<file path="config.mk">
export PLATFORM = ihp-sg13g2
export DESIGN_NAME = store_buffer
export DESIGN_NICKNAME = d
export VERILOG_FILES = /design/src/rtl/store_buffer_pkg.sv /design/src/rtl/store_buffer_match.sv /design/src/rtl/store_buffer.sv
export SDC_FILE = /design/constraint.sdc
export NUM_CORES = 1
export LEC_CHECK = 0
export ABC_AREA = 1
export BUFFER_PORTS_ARGS = -buffer_cell sg13g2_buf_2
export CAP_MARGIN = 20
export CORE_ASPECT_RATIO = 0.8
export CORE_MARGIN = 20
export CORE_UTILIZATION = 58
export DETAILED_ROUTE_END_ITERATION = 12
export GPL_ROUTABILITY_DRIVEN = 0
export GPL_TIMING_DRIVEN = 0
export PLACE_DENSITY = 0.94
export SLEW_MARGIN = 40
export SYNTH_ARGS = -nofsm -noshare
export SYNTH_HDL_FRONTEND = slang
export SYNTH_SLANG_ARGS = --single-unit
</file>
<file path="constraint.sdc">
create_clock -name CLK -period 2.07 [get_ports CLK]
set_input_delay 0.207 -clock CLK [delete_from_list [all_inputs] [get_ports CLK]]
set_output_delay 0.207 -clock CLK [all_outputs]
set_load 0.05 [all_outputs]
</file>
<file path="src/rtl/store_buffer_pkg.sv">
// rtl/store_buffer_pkg.sv - shared constants and entry type for the store buffer
package store_buffer_pkg;

    localparam int SB_W     = 32;
    localparam int SB_DEPTH = 4;
    localparam int SB_AW    = 3;
    localparam int SB_PW    = $clog2(SB_DEPTH);

    typedef struct packed {
        logic [SB_W-1:0] addr;
        logic [SB_W-1:0] data;
    } sb_entry_t;

endpackage

</file>
<file path="src/rtl/store_buffer_match.sv">
// rtl/store_buffer_match.sv - newest-first address match over pending store entries
module store_buffer_match
    import store_buffer_pkg::*;
#(
    parameter int W     = SB_W,
    parameter int DEPTH = SB_DEPTH,
    parameter int AW    = SB_AW,
    parameter int PW    = $clog2(DEPTH)
) (
    input  logic [AW-1:0]    entry_addr [DEPTH],
    input  logic [W-1:0]     entry_data [DEPTH],
    input  logic [DEPTH-1:0] valid,
    input  logic [PW-1:0]    rd_ptr,
    input  logic [PW:0]      count,
    input  logic [AW-1:0]    lookup_addr,
    output logic             hit,
    output logic [W-1:0]     data
);

    // Walk entries from oldest to newest so the last match seen is the newest one,
    // equivalent to scanning backwards from wr_ptr-1 and stopping at the first hit.
    always_comb begin
        logic [PW-1:0] idx;
        hit  = 1'b0;
        data = '0;
        idx  = '0;
        for (int k = 0; k < DEPTH; k++) begin
            idx = rd_ptr + PW'(k);
            if ((PW+1)'(k) < count && valid[idx] && entry_addr[idx] == lookup_addr) begin
                hit  = 1'b1;
                data = entry_data[idx];
            end
        end
    end

endmodule

</file>
<file path="src/rtl/store_buffer.sv">
// rtl/store_buffer.sv - posted-write store buffer; STORE_BUFFER_FWD_EN enables load forwarding
module store_buffer
    import store_buffer_pkg::*;
#(
    parameter int W     = SB_W,
    parameter int DEPTH = SB_DEPTH,
    parameter int AW    = SB_AW
) (
    input  logic         CLK,
    input  logic         RST_N,
    input  logic         MEM_RE,
    input  logic         MEM_WE,
    input  logic [W-1:0] MEM_A,
    input  logic [W-1:0] MEM_WD,
    output logic [W-1:0] MEM_RD,
    output logic         STALL,
    output logic         EMPTY,
    input  logic         DM_GNT,
    output logic         DM_WE,
    output logic [W-1:0] DM_A,
    output logic [W-1:0] DM_WD,
    input  logic [W-1:0] DM_RD
);

    localparam int PW = $clog2(DEPTH);

    logic [W-1:0]     e_addr [DEPTH];
    logic [W-1:0]     e_data [DEPTH];
    logic [AW-1:0]    e_addr_lo [DEPTH];
    logic [DEPTH-1:0] valid;
    logic [PW-1:0]    wr_ptr;
    logic [PW-1:0]    rd_ptr;
    logic [PW:0]      count;

    logic             full;
    logic             nonempty;
    logic             hit;
    logic [W-1:0]     fwd_data;
    logic             drain;
    logic             push;

    // Occupancy mask and the low address bits used for matching
    always_comb begin
        for (int i = 0; i < DEPTH; i++) begin
            valid[i]     = {1'b0, PW'(PW'(i) - rd_ptr)} < count;
            e_addr_lo[i] = e_addr[i][AW-1:0];
        end
    end

    store_buffer_match #(
        .W     (W),
        .DEPTH (DEPTH),
        .AW    (AW),
        .PW    (PW)
    ) u_match (
        .entry_addr  (e_addr_lo),
        .entry_data  (e_data),
        .valid       (valid),
        .rd_ptr      (rd_ptr),
        .count       (count),
        .lookup_addr (MEM_A[AW-1:0]),
        .hit         (hit),
        .data        (fwd_data)
    );

    assign full     = (count == (PW+1)'(DEPTH));
    assign nonempty = (count != '0);

`ifdef STORE_BUFFER_FWD_EN
    // Loads own the port; a hit is served from the buffer and never stalls
    always_comb begin
        drain  = nonempty & DM_GNT & ~MEM_RE;
        STALL  = (MEM_WE & full & ~drain) | (MEM_RE & ~DM_GNT & ~hit);
        MEM_RD = hit ? fwd_data : DM_RD;
    end
`else
    logic unused_fwd_data;
    assign unused_fwd_data = ^fwd_data;

    // Without forwarding a matching load waits; the head keeps draining so the match clears
    always_comb begin
        drain  = nonempty & DM_GNT & (~MEM_RE | hit);
        STALL  = (MEM_WE & full & ~drain) | (MEM_RE & (hit | ~DM_GNT));
        MEM_RD = DM_RD;
    end
`endif

    // A non-stalled store always has room: either not full or the head retires this cycle
    assign push = MEM_WE & ~STALL;

    // Memory port: head entry while draining, otherwise the core address
    always_comb begin
        DM_WE = drain;
        DM_A  = drain ? e_addr[rd_ptr] : MEM_A;
        DM_WD = e_data[rd_ptr];
    end

    assign EMPTY = ~nonempty;

    // Pointer and occupancy update
    always_ff @(posedge CLK) begin
        if (!RST_N) begin
            wr_ptr <= '0;
            rd_ptr <= '0;
            count  <= '0;
        end else begin
            if (push)
                wr_ptr <= wr_ptr + 1'b1;
            if (drain)
                rd_ptr <= rd_ptr + 1'b1;
            if (push && !drain)
                count <= count + 1'b1;
            else if (drain && !push)
                count <= count - 1'b1;
        end
    end

    // Entry storage is intentionally not reset; occupancy alone defines validity
    always_ff @(posedge CLK) begin
        if (RST_N && push) begin
            e_addr[wr_ptr] <= MEM_A;
            e_data[wr_ptr] <= MEM_WD;
        end
    end

endmodule

</file>
<file path="ihp-sg13g2_excerpts/config.mk">
# Some lines of ihp-sg13g2/config.mk
# A value set with ?= is a default, which the design's own settings replace.
export DONT_USE_CELLS += \
sg13g2_lgcp_1 \
sg13g2_sighold \
sg13g2_slgcp_1 \
sg13g2_dfrbp_2
export CORE_MARGIN ?= 17.5
export PLACE_DENSITY ?= 0.65
export MIN_ROUTING_LAYER    ?= Metal2
export MAX_ROUTING_LAYER    ?= Metal5
</file>
<file path="ihp-sg13g2_excerpts/tech.lef">
# Some lines of ihp-sg13g2/lef/sg13g2_tech.lef
LAYER Metal1
  TYPE ROUTING ;
  DIRECTION HORIZONTAL ;
  PITCH 0.42 ;
  WIDTH 0.16 ;
END Metal1
LAYER Metal2
  TYPE ROUTING ;
  DIRECTION VERTICAL ;
  PITCH 0.48 ;
  WIDTH 0.20 ;
END Metal2
LAYER Metal3
  TYPE ROUTING ;
  DIRECTION HORIZONTAL ;
  PITCH 0.42 ;
  WIDTH 0.20 ;
END Metal3
LAYER Metal4
  TYPE ROUTING ;
  DIRECTION VERTICAL ;
  PITCH 0.48 ;
  WIDTH 0.20 ;
END Metal4
LAYER Metal5
  TYPE ROUTING ;
  DIRECTION HORIZONTAL ;
  PITCH 0.42 ;
  WIDTH 0.20 ;
END Metal5
# Some lines of ihp-sg13g2/lef/sg13g2_stdcell.lef
SITE CoreSite
  CLASS CORE ;
  SIZE 0.48 BY 3.78 ;
END CoreSite
</file>
<file path="ihp-sg13g2_excerpts/setRC.tcl">
# Some lines of ihp-sg13g2/setRC.tcl
# Resistance in kohm and capacitance in pF, per um of wire. Final timing uses extracted values instead.
set_layer_rc -layer Metal2 -resistance 2.53519E-03 -capacitance 1.69121E-04
set_layer_rc -layer Metal3 -resistance 1.54329E-03 -capacitance 1.82832E-04
set_layer_rc -layer Metal4 -resistance 6.31424E-04 -capacitance 1.66454E-04
set_layer_rc -layer Metal5 -resistance 6.84051E-04 -capacitance 8.57431E-05
set_wire_rc -signal -resistance 2.07259E-03 -capacitance 1.73072E-04
set_wire_rc -clock -resistance 2.48603E-03 -capacitance 1.44812E-04
</file>
<file path="ihp-sg13g2_excerpts/cells.lib">
/* Parts of the Liberty data used for synthesis and timing (excerpt, values as in the source). It
   holds, for a selection of cell families, the type with the most instances after synthesis (run
   1). Some cells of the worst setup path after synthesis (run 1) are included. Some of that path's
   arcs have their delay table, in full. Other cells, attributes and tables are omitted. */
/* ihp-sg13g2/lib/sg13g2_stdcell_typ_1p20V_25C.lib */
library (sg13g2_stdcell_typ_1p20V_25C) {
  delay_model : table_lookup;
  capacitive_load_unit (1,pf);
  leakage_power_unit : "1pW";
  time_unit : "1ns";
  voltage_unit : "1V";
  nom_temperature : 25;
  nom_voltage : 1.2;
  operating_conditions (sg13g2_stdcell_typ_1p20V_25C) {
    process : 1;
    temperature : 25;
    voltage : 1.2;
  }
  lu_table_template (TIMING_DELAY_7x7ds1) {
    variable_1 : input_net_transition;
    variable_2 : total_output_net_capacitance;
  }
  cell (sg13g2_buf_2) {
    area : 9.072;
    pin (X) {
      direction : "output";
      function : "A";
      timing () {
        related_pin : "A";
        timing_sense : positive_unate;
        timing_type : combinational;
        cell_rise (TIMING_DELAY_7x7ds1) {
          index_1 ("0.0186, 0.0966, 0.174, 0.3294, 0.6408, 1.263, 2.5074");
          index_2 ("0.001, 0.0468, 0.078, 0.1296, 0.216, 0.36, 0.6");
          values ( \
            "0.0560683, 0.126202, 0.169967, 0.241918, 0.362315, 0.562233, 0.895548", \
            "0.0935084, 0.164723, 0.20844, 0.280341, 0.400506, 0.601202, 0.934418", \
            "0.117733, 0.190429, 0.234213, 0.306203, 0.42641, 0.626761, 0.960431", \
            "0.152792, 0.229717, 0.272788, 0.344359, 0.46425, 0.664215, 0.997503", \
            "0.200937, 0.287749, 0.330368, 0.401223, 0.520785, 0.719891, 1.05289", \
            "0.26609, 0.368462, 0.411913, 0.48229, 0.601108, 0.800279, 1.13212", \
            "0.354724, 0.48041, 0.528316, 0.600564, 0.719995, 0.917843, 1.24889" \
          );
        }
      }
    }
    pin (A) {
      direction : "input";
      capacitance : 0.00261926;
    }
  }
  cell (sg13g2_dfrbpq_1) {
    area : 48.9888;
    cell_leakage_power : 510.516;
    pin (Q) {
      direction : "output";
      function : "IQ";
    }
    pin (CLK) {
      direction : "input";
      capacitance : 0.00276968;
    }
    pin (D) {
      direction : "input";
      capacitance : 0.00141962;
    }
    pin (RESET_B) {
      direction : "input";
      capacitance : 0.00508666;
    }
    ff (IQ,IQN) {
      clear : "RESET_B'";
      clocked_on : "CLK";
      next_state : "D";
    }
  }
  cell (sg13g2_inv_1) {
    area : 5.4432;
    pin (Y) {
      direction : "output";
      function : "!(A)";
      timing () {
        related_pin : "A";
        timing_sense : negative_unate;
        timing_type : combinational;
        cell_fall (TIMING_DELAY_7x7ds1) {
          index_1 ("0.0186, 0.0966, 0.174, 0.3294, 0.6408, 1.263, 2.5074");
          index_2 ("0.001, 0.0234, 0.039, 0.0648, 0.108, 0.18, 0.3");
          values ( \
            "0.0198838, 0.0721482, 0.106608, 0.163526, 0.258838, 0.417664, 0.68239", \
            "0.0396842, 0.11785, 0.155482, 0.21366, 0.309006, 0.467732, 0.732414", \
            "0.0504068, 0.151895, 0.196172, 0.259858, 0.357974, 0.517016, 0.781368", \
            "0.0639681, 0.20284, 0.259958, 0.33725, 0.447722, 0.613551, 0.87889", \
            "0.0825663, 0.278092, 0.355484, 0.457674, 0.59548, 0.788178, 1.07181", \
            "0.10692, 0.382434, 0.493138, 0.633677, 0.820791, 1.06594, 1.40599", \
            "0.138582, 0.518518, 0.678865, 0.883179, 1.1421, 1.4823, 1.92415" \
          );
        }
      }
    }
    pin (A) {
      direction : "input";
      capacitance : 0.00286745;
    }
  }
  cell (sg13g2_nand2_1) {
    area : 7.2576;
    cell_leakage_power : 81.2456;
    pin (Y) {
      direction : "output";
      function : "!(A*B)";
    }
    pin (A) {
      direction : "input";
      capacitance : 0.00288593;
    }
    pin (B) {
      direction : "input";
      capacitance : 0.00297812;
    }
  }
  cell (sg13g2_nand3_1) {
    area : 9.072;
    pin (Y) {
      direction : "output";
      function : "!(A*B*C)";
      timing () {
        related_pin : "C";
        timing_sense : negative_unate;
        timing_type : combinational;
        cell_fall (TIMING_DELAY_7x7ds1) {
          index_1 ("0.0186, 0.0966, 0.174, 0.3294, 0.6408, 1.263, 2.5074");
          index_2 ("0.001, 0.0234, 0.039, 0.0648, 0.108, 0.18, 0.3");
          values ( \
            "0.0571511, 0.192513, 0.285443, 0.439264, 0.696317, 1.12471, 1.839", \
            "0.0828929, 0.223763, 0.317191, 0.471129, 0.728545, 1.15743, 1.87152", \
            "0.099889, 0.250183, 0.344842, 0.499122, 0.756678, 1.18554, 1.8998", \
            "0.123249, 0.295429, 0.395541, 0.55316, 0.811579, 1.24064, 1.95658", \
            "0.153729, 0.37037, 0.482429, 0.65214, 0.919915, 1.35218, 2.06685", \
            "0.191117, 0.4857, 0.621321, 0.817591, 1.11162, 1.56554, 2.29138", \
            "0.248953, 0.650458, 0.832689, 1.07665, 1.42319, 1.93123, 2.70611" \
          );
        }
      }
    }
    pin (A) {
      direction : "input";
      capacitance : 0.00287977;
    }
    pin (B) {
      direction : "input";
      capacitance : 0.00300949;
    }
    pin (C) {
      direction : "input";
      capacitance : 0.00297917;
    }
  }
  cell (sg13g2_o21ai_1) {
    area : 9.072;
    cell_leakage_power : 126.64;
    pin (Y) {
      direction : "output";
      function : "!((A1+A2)*B1)";
    }
    pin (A1) {
      direction : "input";
      capacitance : 0.00337155;
    }
    pin (A2) {
      direction : "input";
      capacitance : 0.0033406;
    }
    pin (B1) {
      direction : "input";
      capacitance : 0.00320963;
    }
  }
}
</file>
======== The excerpt's cells in the synthesized netlist (run 1) ========
cells by type
  cell type                      count  area (um2)
  nand2_1                        407    2953.8
  o21ai_1                        358    3247.8
  dfrbpq_1                       265    12982.0
  inv_1                          113    615.1
  nand3_1                        35     317.5
  buf_2                          6      54.4
  types not in the excerpt (18)  407    4190.1
  all cells                      1591   24360.7

======== Slew, load and delay along the worst setup path after synthesis (run 1) ========
Ideal clock, no wire load.
start of the path
  kind .................................... reg-to-output
  clock arrival at the launching flip-flop .. 0.0000 ns
arcs
  cell type  pins    edge in and out  input transition (ns)  output load (pF)  cell delay (ns)  arrival at the output (ns)
  dfrbpq_1   CLK->Q  rise->fall       0.0000                 0.0114            0.1708           0.1708
  nor2_1     B->Y    fall->rise       0.0444                 0.0086            0.0891           0.2599
  inv_1      A->Y    rise->fall       0.0920                 0.0057            0.0546           0.3144
  nor2_1     B->Y    fall->rise       0.0376                 0.0529            0.3466           0.6611
  inv_1      A->Y    rise->fall       0.4443                 0.0057            0.1045           0.7656
  nand3_1    C->Y    fall->rise       0.0852                 0.0030            0.0642           0.8297
  nor2_1     A->Y    rise->fall       0.0452                 0.0031            0.0395           0.8692
  nor2_1     A->Y    fall->rise       0.0258                 0.0062            0.0747           0.9439
  nand3_1    C->Y    rise->fall       0.0700                 0.0083            0.1197           1.0636
  nand3_1    A->Y    fall->rise       0.0953                 0.0023            0.0537           1.1172
  buf_1      A->X    rise->rise       0.0426                 0.0156            0.1028           1.2200
  buf_2      A->X    rise->rise       0.0731                 0.0284            0.1246           1.3446
  buf_1      A->X    rise->rise       0.0694                 0.0310            0.1585           1.5031
  a21oi_1    A2->Y   rise->fall       0.1343                 0.0500            0.3024           1.8056
end of the path
  arrival ................................. 1.8056 ns
  required time ........................... 1.8630 ns
  setup slack ............................. 0.0574 ns

==> flow_summary.toml, run 1 <==
[global_routing]
grt_max_degree = 9
antenna_found_initial = 0

[yosys]
ys_ff_latch = 265
ys_types = 24
syn_avg_cell_area_um2 = 15.3
netlist_instances = 1591
yosysSeqAreaShare = 0.533
synth_warnings = 1
netlist_area_um2 = 24400

[clock_network]
cts_max_level = 3
cts.sinks = 265
clockRootBuffer = "buf_8"
numCtsBuffers = 43
clock_path_buffers = 3
ctsHoldBuffers = 0

[die]
core.rowCount = 47
start_util = 0.599
die-width_um = 269
ios = 200
dieHeight_um = 223

[timing]
worst_endpoint_kind = "register data pin"
crit_endpoint = "e_addr[2][21]$_DFFE_PP_/D"

[status]
stop_stage = "global routing (5_1_grt)"
firstError = "[ERROR DPL-0033] detailed placement checks failed during check placement."
status = "did not finish"

[placement]
place.detailed.hpwl_um = 47100
dp_cells = 2128
port_buffers = 163
-- per-stage QoR --
stage	setup WS (ns)	area [um^2]
after floorplan	0.0574	26300
after global placement	-0.238	27800
after detailed placement	-1.06	28600
after CTS	-0.232	37300
-- cells in the mapped netlist, drive strengths merged --
cell type | n | share of area
a21oi | 136 | 0.051
a22oi | 32 | 0.014
and3 | 1 | 0.00052
buf | 150 | 0.078
dfrbpq | 265 | 0.53
inv | 114 | 0.026
nand2 | 410 | 0.12
nand3 | 35 | 0.013
nand3b | 1 | 0.00052
nand4 | 1 | 0.00045
nor2 | 81 | 0.025
nor2b | 3 | 0.0011
nor3 | 1 | 0.00067
o21ai | 358 | 0.13
tiehi | 1 | 0.00030
xnor2 | 1 | 0.00060
xor2 | 1 | 0.00060
-- logic make-up after synthesis --
kind of cell,Yosys count,synth area share
DFF,265,0.533
and+or+nand+nor,533,0.164
xor gates and xnor gates,2,0.00119
buffers and inverters,264,0.104
other,1,0.000298
AOI/OAI and AO/OA,526,0.198
-- repair_timing --
item | CTS
gates cloned | 0
pin swaps | 46
resized for setup | 718
setup buffers | 97
setup endpoints to repair | 330
==> run 2: changes to the inputs <==
- CORE_ASPECT_RATIO: 0.8 -> unset
- CORE_UTILIZATION: 58 -> 40
- PLACE_DENSITY: 0.94 -> unset
- PLACE_DENSITY_LB_ADDON: unset -> 0.15
==> run 2 against run 1 <==
The flow now finishes, with violations (negative setup slack). Synthesized area unchanged. Synthesized cell count unchanged.
==> flow_summary.toml, run 2 <==
[status]
status = "complete, but fails checks"
failed_checks = "negative setup slack"

[yosys]
netlist_instances = 1591
syn_avg_cell_area_um2 = 15.3
ys_types = 24
yosysTopAreaCell = "dfrbpq_1"
yosysSeqAreaShare = 0.533
synth.most_common_cell = "nand2_1"
yosys_most_used_dff = "dfrbpq_1"
yosys.area.top_type_share = 0.533
ys_ff_latch = 265
yosys-top-cells-count = "nand2_1 (407), o21ai_1 (358), dfrbpq_1 (265)"
synth_area_leaders = "dfrbpq_1 (53%), o21ai_1 (13%), nand2_1 (12%)"
synth_warnings = 1
netlist_area_um2 = 24400

[power_and_ir_drop]
power_density_nw_per_um2 = 572
internal_power_uw = 13800
p_sw_uw = 4840
switching_share = 0.260
p_leak_uw = 1.91
power_frac_clock = 0.258
ir_drop_mv = 13.1
power_frac_seq = 0.504
p_comb_frac = 0.238

[die]
start_util = 0.409
die_area_um2 = 82200
nWellTaps = 0
core.rowCount = 64
die-width_um = 287
ios = 200
core_area_um2 = 59600
dieHeight_um = 287

[timing]
slew_violations = 0
setup_ws_ns = -0.233
hold_viol = 0
setup_viol = 269
period_needed_ns = 2.30
drv_fanout = 0
finalCritPeriodShare = 1.11
max_freq_ghz = 0.434
rsz0062_at_grt = "true"
tns_ns = -26.02
finClkSkew_ns = 0.00656
max_slew_margin = 0.895
worst_slew_pin_slew_ns = 0.262
hold-worst-slack_ns = 0.136

[route]
detail-route-antenna-nets = 0
drt_iter0_markers = 506
drt_wl_total_um = 60800
vias_per_cell = 5.54
wl_metal4_um = 1770
num_vias = 12200
drtPass1Iterations = 4
drcViolationCount = 0
metal3WireLength_um = 29100
drt-metal2-wl_um = 29900
routedWlPerCell_um = 27.7

[global_routing]
grt_max_degree = 9
first_global_vias = 12500
antenna_found_initial = 0
overflow = 0
grt_pass1_wl_um = 90800
track_usage = 0.0956

[clock_network]
numCtsBuffers = 43
cts.sinks = 265
cts_tree = "done"
path_clk_slew_ns = 0.03
cts_max_level = 3
clockRootBuffer = "buf_8"
clock_path_buffers = 3
clk_latency_ns = 0.31

[min_path]
holdCritPathClass = "input port to flip-flop"

[placement]
dpl_cell_area_um2 = 28600
place_ws_ns = -1.14
place.detailed.hpwl_um = 46800
port_buffers = 163

[finish]
biggestRegsByFlops = "e_addr (128), e_data (128), count (3)"
antennaDiodeCount = 0
finalInstanceArea_um2 = 32600
syn_to_final_growth_pct = 34.0
num-nets-final = 2292
final_common_cell = "nand2_1"
final_cell_mix = "nand2_1 (394), o21ai_1 (358), tiehi (265), dfrbpq_1 (264), buf_2 (139)"
drive_gt1_frac = 0.189

[setup_path]
critPathMaxFanout = 8
arrival_ns = 2.10
crit_required_ns = 1.86
critPathCaptureType = "output pin"
crit_type = "flip-flop to output pin"
startpoint_type = "flip-flop"

[job]
max_cap_viol_count = 0
==> run 2: cell counts after synthesis <==
No cell type changed its count.
==> run 2: metal layers <==
layer   up-vias  share of wire  global-route usage
Metal5        -        0.00041                   0
Metal4        2          0.029             0.00273
Metal3      232           0.48               0.164
Metal2     5574           0.49               0.221
Metal1     6362              -                   -
==> run 2: cell families after synthesis <==
| logic type | after synthesis | synth area share |
|---|---|---|
| XOR/XNOR | 2 | 0.00119 |
| other | 1 | 0.000298 |
| flip-flops | 265 | 0.533 |
| AND/OR/NAND/NOR | 533 | 0.164 |
| AO/OA/AOI/OAI | 526 | 0.198 |
| buffers and inverters | 264 | 0.104 |
==> run 2: timing repair <==
action	CTS	global route
gates cloned	0	0
hold buffers	0	0
resized for setup	287	19
endpoints found under the setup margin	329	319
pin swaps	18	4
setup buffers	14	5
endpoints found under the hold margin	0	0
==> run 2: power groups by stage <==
stage / Combinational, uW / Sequential (uW) / Clock [uW]
final: 4440 / 9410 / 4810
after detailed placement: 3820 / 9450 / 0
after global routing: 4870 / 9500 / 5030
after floorplan: 2700 / 9310 / 0
after global placement: 3650 / 9420 / 0
after CTS: 4390 / 9400 / 4840
==> run 2: stage by stage <==
stage,cells,utilization,total power [uW]
final,2197,0.548,18700
after global routing,2197,0.548,19400
after CTS,2192,0.545,18600
after detailed placement,2128,0.479,13300
after global placement,2018,0.466,13100
after floorplan,1855,-,12000
==> run 2: final cells by class <==
class / count / area, um^2
tie: 265 / 1920
timing repair buffer: 292 / 3810
clock inverter: 1 / 5.44
inverter: 114 / 628
buffer: 149 / 2130
fill: 3340 / 26900
clock buffer: 50 / 2070
sequential: 265 / 13000
multi-input combinational: 1061 / 9080
==> run 2: worst paths after layout <==
kind	slack [ns]	from	to	cells after the start
hold / removal	0.14	MEM_WD[14]	e_data[14]	3
setup / recovery	-0.23	rd_ptr[0]	DM_A[3]	21
setup reg to reg	-0.13	rd_ptr[0]	e_addr[0][4]	23
hold reg to reg	0.29	e_data[104]	e_data[104]	2
==> run 2: worst max-delay path, cell delays in order, from the launching register on <==
cell      delay [ns]
dfrbpq_2        0.20
buf_8           0.09
buf_16          0.08
buf_16          0.07
buf_16          0.07
nand2_2         0.03
nand2_2         0.06
nand2_2         0.05
nand2_1         0.05
nand2_1         0.04
nand3_1         0.10
nor2_2          0.07
nor2_2          0.05
nand3_1         0.06
nand3_1         0.10
buf_4           0.12
buf_8           0.08
buf_16          0.08
buf_16          0.07
buf_16          0.08
a21oi_2         0.11
buf_8           0.12
Note: power is estimated with default switching activity, not from simulation.
==> run 3: changes to the inputs <==
- CORE_MARGIN: 20 -> 22
- GPL_ROUTABILITY_DRIVEN: 0 -> unset
==> run 3 against run 2 <==
The run still ends with negative setup slack unresolved. Fmax fell by 4.1%. Register-to-register slack lost 0.20 ns. Global-route usage barely moved. Via count grew 6.1%. Count of clock-buffer cells in the layout did not move. Sequential power rose by 1%. Final area is 16% higher. Sequential share of layout area fell by 5.5 points. Critical path depth up 6. Critical path type is now flip-flop to flip-flop. Highest routed layer unchanged.
==> flow_summary.toml, run 3 (synthesis gave the netlist of run 2 again) <==
[status]
status = "complete, but fails checks"
failed_checks = "negative setup slack"

[min_path]
min_path_cells = 3
holdPathEnd = "e_data[85]"
hold_path.startpoint = "MEM_WD[21]"
holdCritPathClass = "input port to flip-flop"

[placement]
place.detailed.hpwl_um = 47800
place_ws_ns = -1.13
place_congestion = 0.572
dp_cells = 2128
port_buffers = 163

[clock_network]
clockRootBuffer = "buf_8"
cts_tree = "done"
clock_path_buffers = 3
cts_max_level = 3
clk_latency_ns = 0.31
cts.sinks = 265
numCtsBuffers = 43
path_clk_slew_ns = 0.03
ctsHoldBuffers = 0

[die]
die-width_um = 291
nWellTaps = 0
core.rowCount = 65
die_area_um2 = 84600
dieHeight_um = 291
start_util = 0.403
ios = 200
core_area_um2 = 60500

[timing]
hold_viol = 0
setup_viol = 290
worst_slew_pin_slew_ns = 0.252
hold-worst-slack_ns = 0.129
finClkSkew_ns = 0.00837
rsz0062_at_grt = "true"
max_freq_ghz = 0.417
drv_fanout = 0
max_slew_margin = 0.900
setup_ws_ns = -0.331
finalCritPeriodShare = 1.16
slew_violations = 0
period_needed_ns = 2.40

[global_routing]
overflow = 0
first_global_vias = 12700
track_usage = 0.0960
grt_pass1_wl_um = 93900
grt_max_degree = 9
antenna_found_initial = 0

[finish]
final_common_cell = "o21ai_1"
syn_to_final_growth_pct = 55.5
num-nets-final = 2362
biggestRegsByFlops = "e_addr (128), e_data (128), count (3)"
stdcell_count = 2267
final_cell_mix = "o21ai_1 (358), tiehi (265), dfrbpq_1 (264), nand2_1 (242), buf_16 (183)"
antennaDiodeCount = 0
drive_gt1_frac = 0.284
fillCellCount = 2948

[power_and_ir_drop]
ir_drop_mv = 9.40
power_density_nw_per_um2 = 514
p_leak_uw = 1.79

[setup_path]
reg2reg_depth = 27
max_stage_delay_ns = 0.21
r2r_end = "e_data[48]"
rrSetupSlack_ns = -0.33
crit_required_ns = 2.24
critPathCaptureType = "flip-flop"
crit_type = "flip-flop to flip-flop"
r2r-start = "rd_ptr[0]"
cp_slowest_cell = "dfrbpq_2"
startpoint_type = "flip-flop"
critPathMaxFanout = 8
arrival_ns = 2.57

[route]
vias_per_cell = 5.70
detail-route-antenna-nets = 0
drtPass1Iterations = 5
metal3WireLength_um = 29900
dr.max_layer_used = "Metal5"
drt_wl_total_um = 68400
wl_metal4_um = 2990
drt_iter0_markers = 893
drt-metal2-wl_um = 35500
routedWlPerCell_um = 30.2
drcViolationCount = 0
num_vias = 12900

[job]
max_cap_viol_count = 0
## run 3: changes by cell type in the layout (fill, tap and decap cells not counted), moves of 2 or more
cell / previous run / this run
nand2_1: 394 / 242
nor2_1: 73 / 66
buf_2: 139 / 145
buf_8: 68 / 77
a21oi_2: 31 / 34
buf_1: 134 / 142
inv_1: 113 / 111
buf_16: 65 / 183
nor2_2: 8 / 15
a21oi_1: 105 / 102
buf_4: 85 / 14
nand2_2: 16 / 168
## run 3: critical path: cells and delay by family, from the launching register on
kind,cells,cell delay (ns)
buffers and inverters,12,1.00
and+or+nand+nor,14,0.91
DFF,1,0.21
AOI/OAI and AO/OA,1,0.12
## run 3: worst max path at each step
stage | start | end | cells past startpoint
after global placement | rd_ptr[0] | DM_A[30] | 17
after CTS | rd_ptr[0] | DM_A[2] | 21
after floorplan | count[1] | DM_A[10] | 13
final | rd_ptr[0] | e_data[48] | 27
after global routing | rd_ptr[0] | e_data[48] | 27
after detailed placement | rd_ptr[0] | e_data[81] | 23
## run 3: metal layers
layer,vias up,GRT usage
Metal1,6529,-
Metal2,5975,0.225
Metal3,403,0.163
Metal4,4,0.00220
Metal5,-,0
## run 3: layout make-up
| type | instances | area, um^2 | area share |
|---|---|---|---|
| Timing Repair Buffer | 364 | 7260 | 0.192 |
| Clock buffer | 50 | 2070 | 0.0547 |
| Buffer | 147 | 3340 | 0.0881 |
| Sequential cell | 265 | 13000 | 0.343 |
| Clock inverter | 1 | 5.44 | 0.000144 |
| Inverter | 114 | 642 | 0.0169 |
| Tie cell | 265 | 1920 | 0.0508 |
| Multi-Input combinational cell | 1061 | 9670 | 0.255 |
## run 3: stage by stage
| stage | utilization | power [uW] | cell area, um^2 | TNS [ns] |
|---|---|---|---|---|
| after detailed placement | 0.472 | 13300 | 28600 | -234.56 |
| after global placement | 0.459 | 13100 | 27800 | -8.68 |
| after global routing | 0.626 | 20200 | 37900 | -121.27 |
| after floorplan | - | 12000 | 26300 | 0 |
| after CTS | 0.543 | 18700 | 32800 | -28.52 |
| final | 0.626 | 19500 | 37900 | -72.46 |
## run 3: power breakdown
| group | total [uW] | switching, uW | internal (uW) |
|---|---|---|---|
| clock network | 4850 | 1660 | 3190 |
| registers | 9520 | 607 | 8910 |
| logic | 5120 | 2940 | 2180 |
| total | 19500 | 5200 | 14300 |
## run 3: timing repair
| action | CTS | global route |
|---|---|---|
| pin swaps | 25 | 43 |
| setup buffers | 24 | 69 |
| gates resized for setup | 326 | 441 |
| setup endpoints to repair | 329 | 316 |
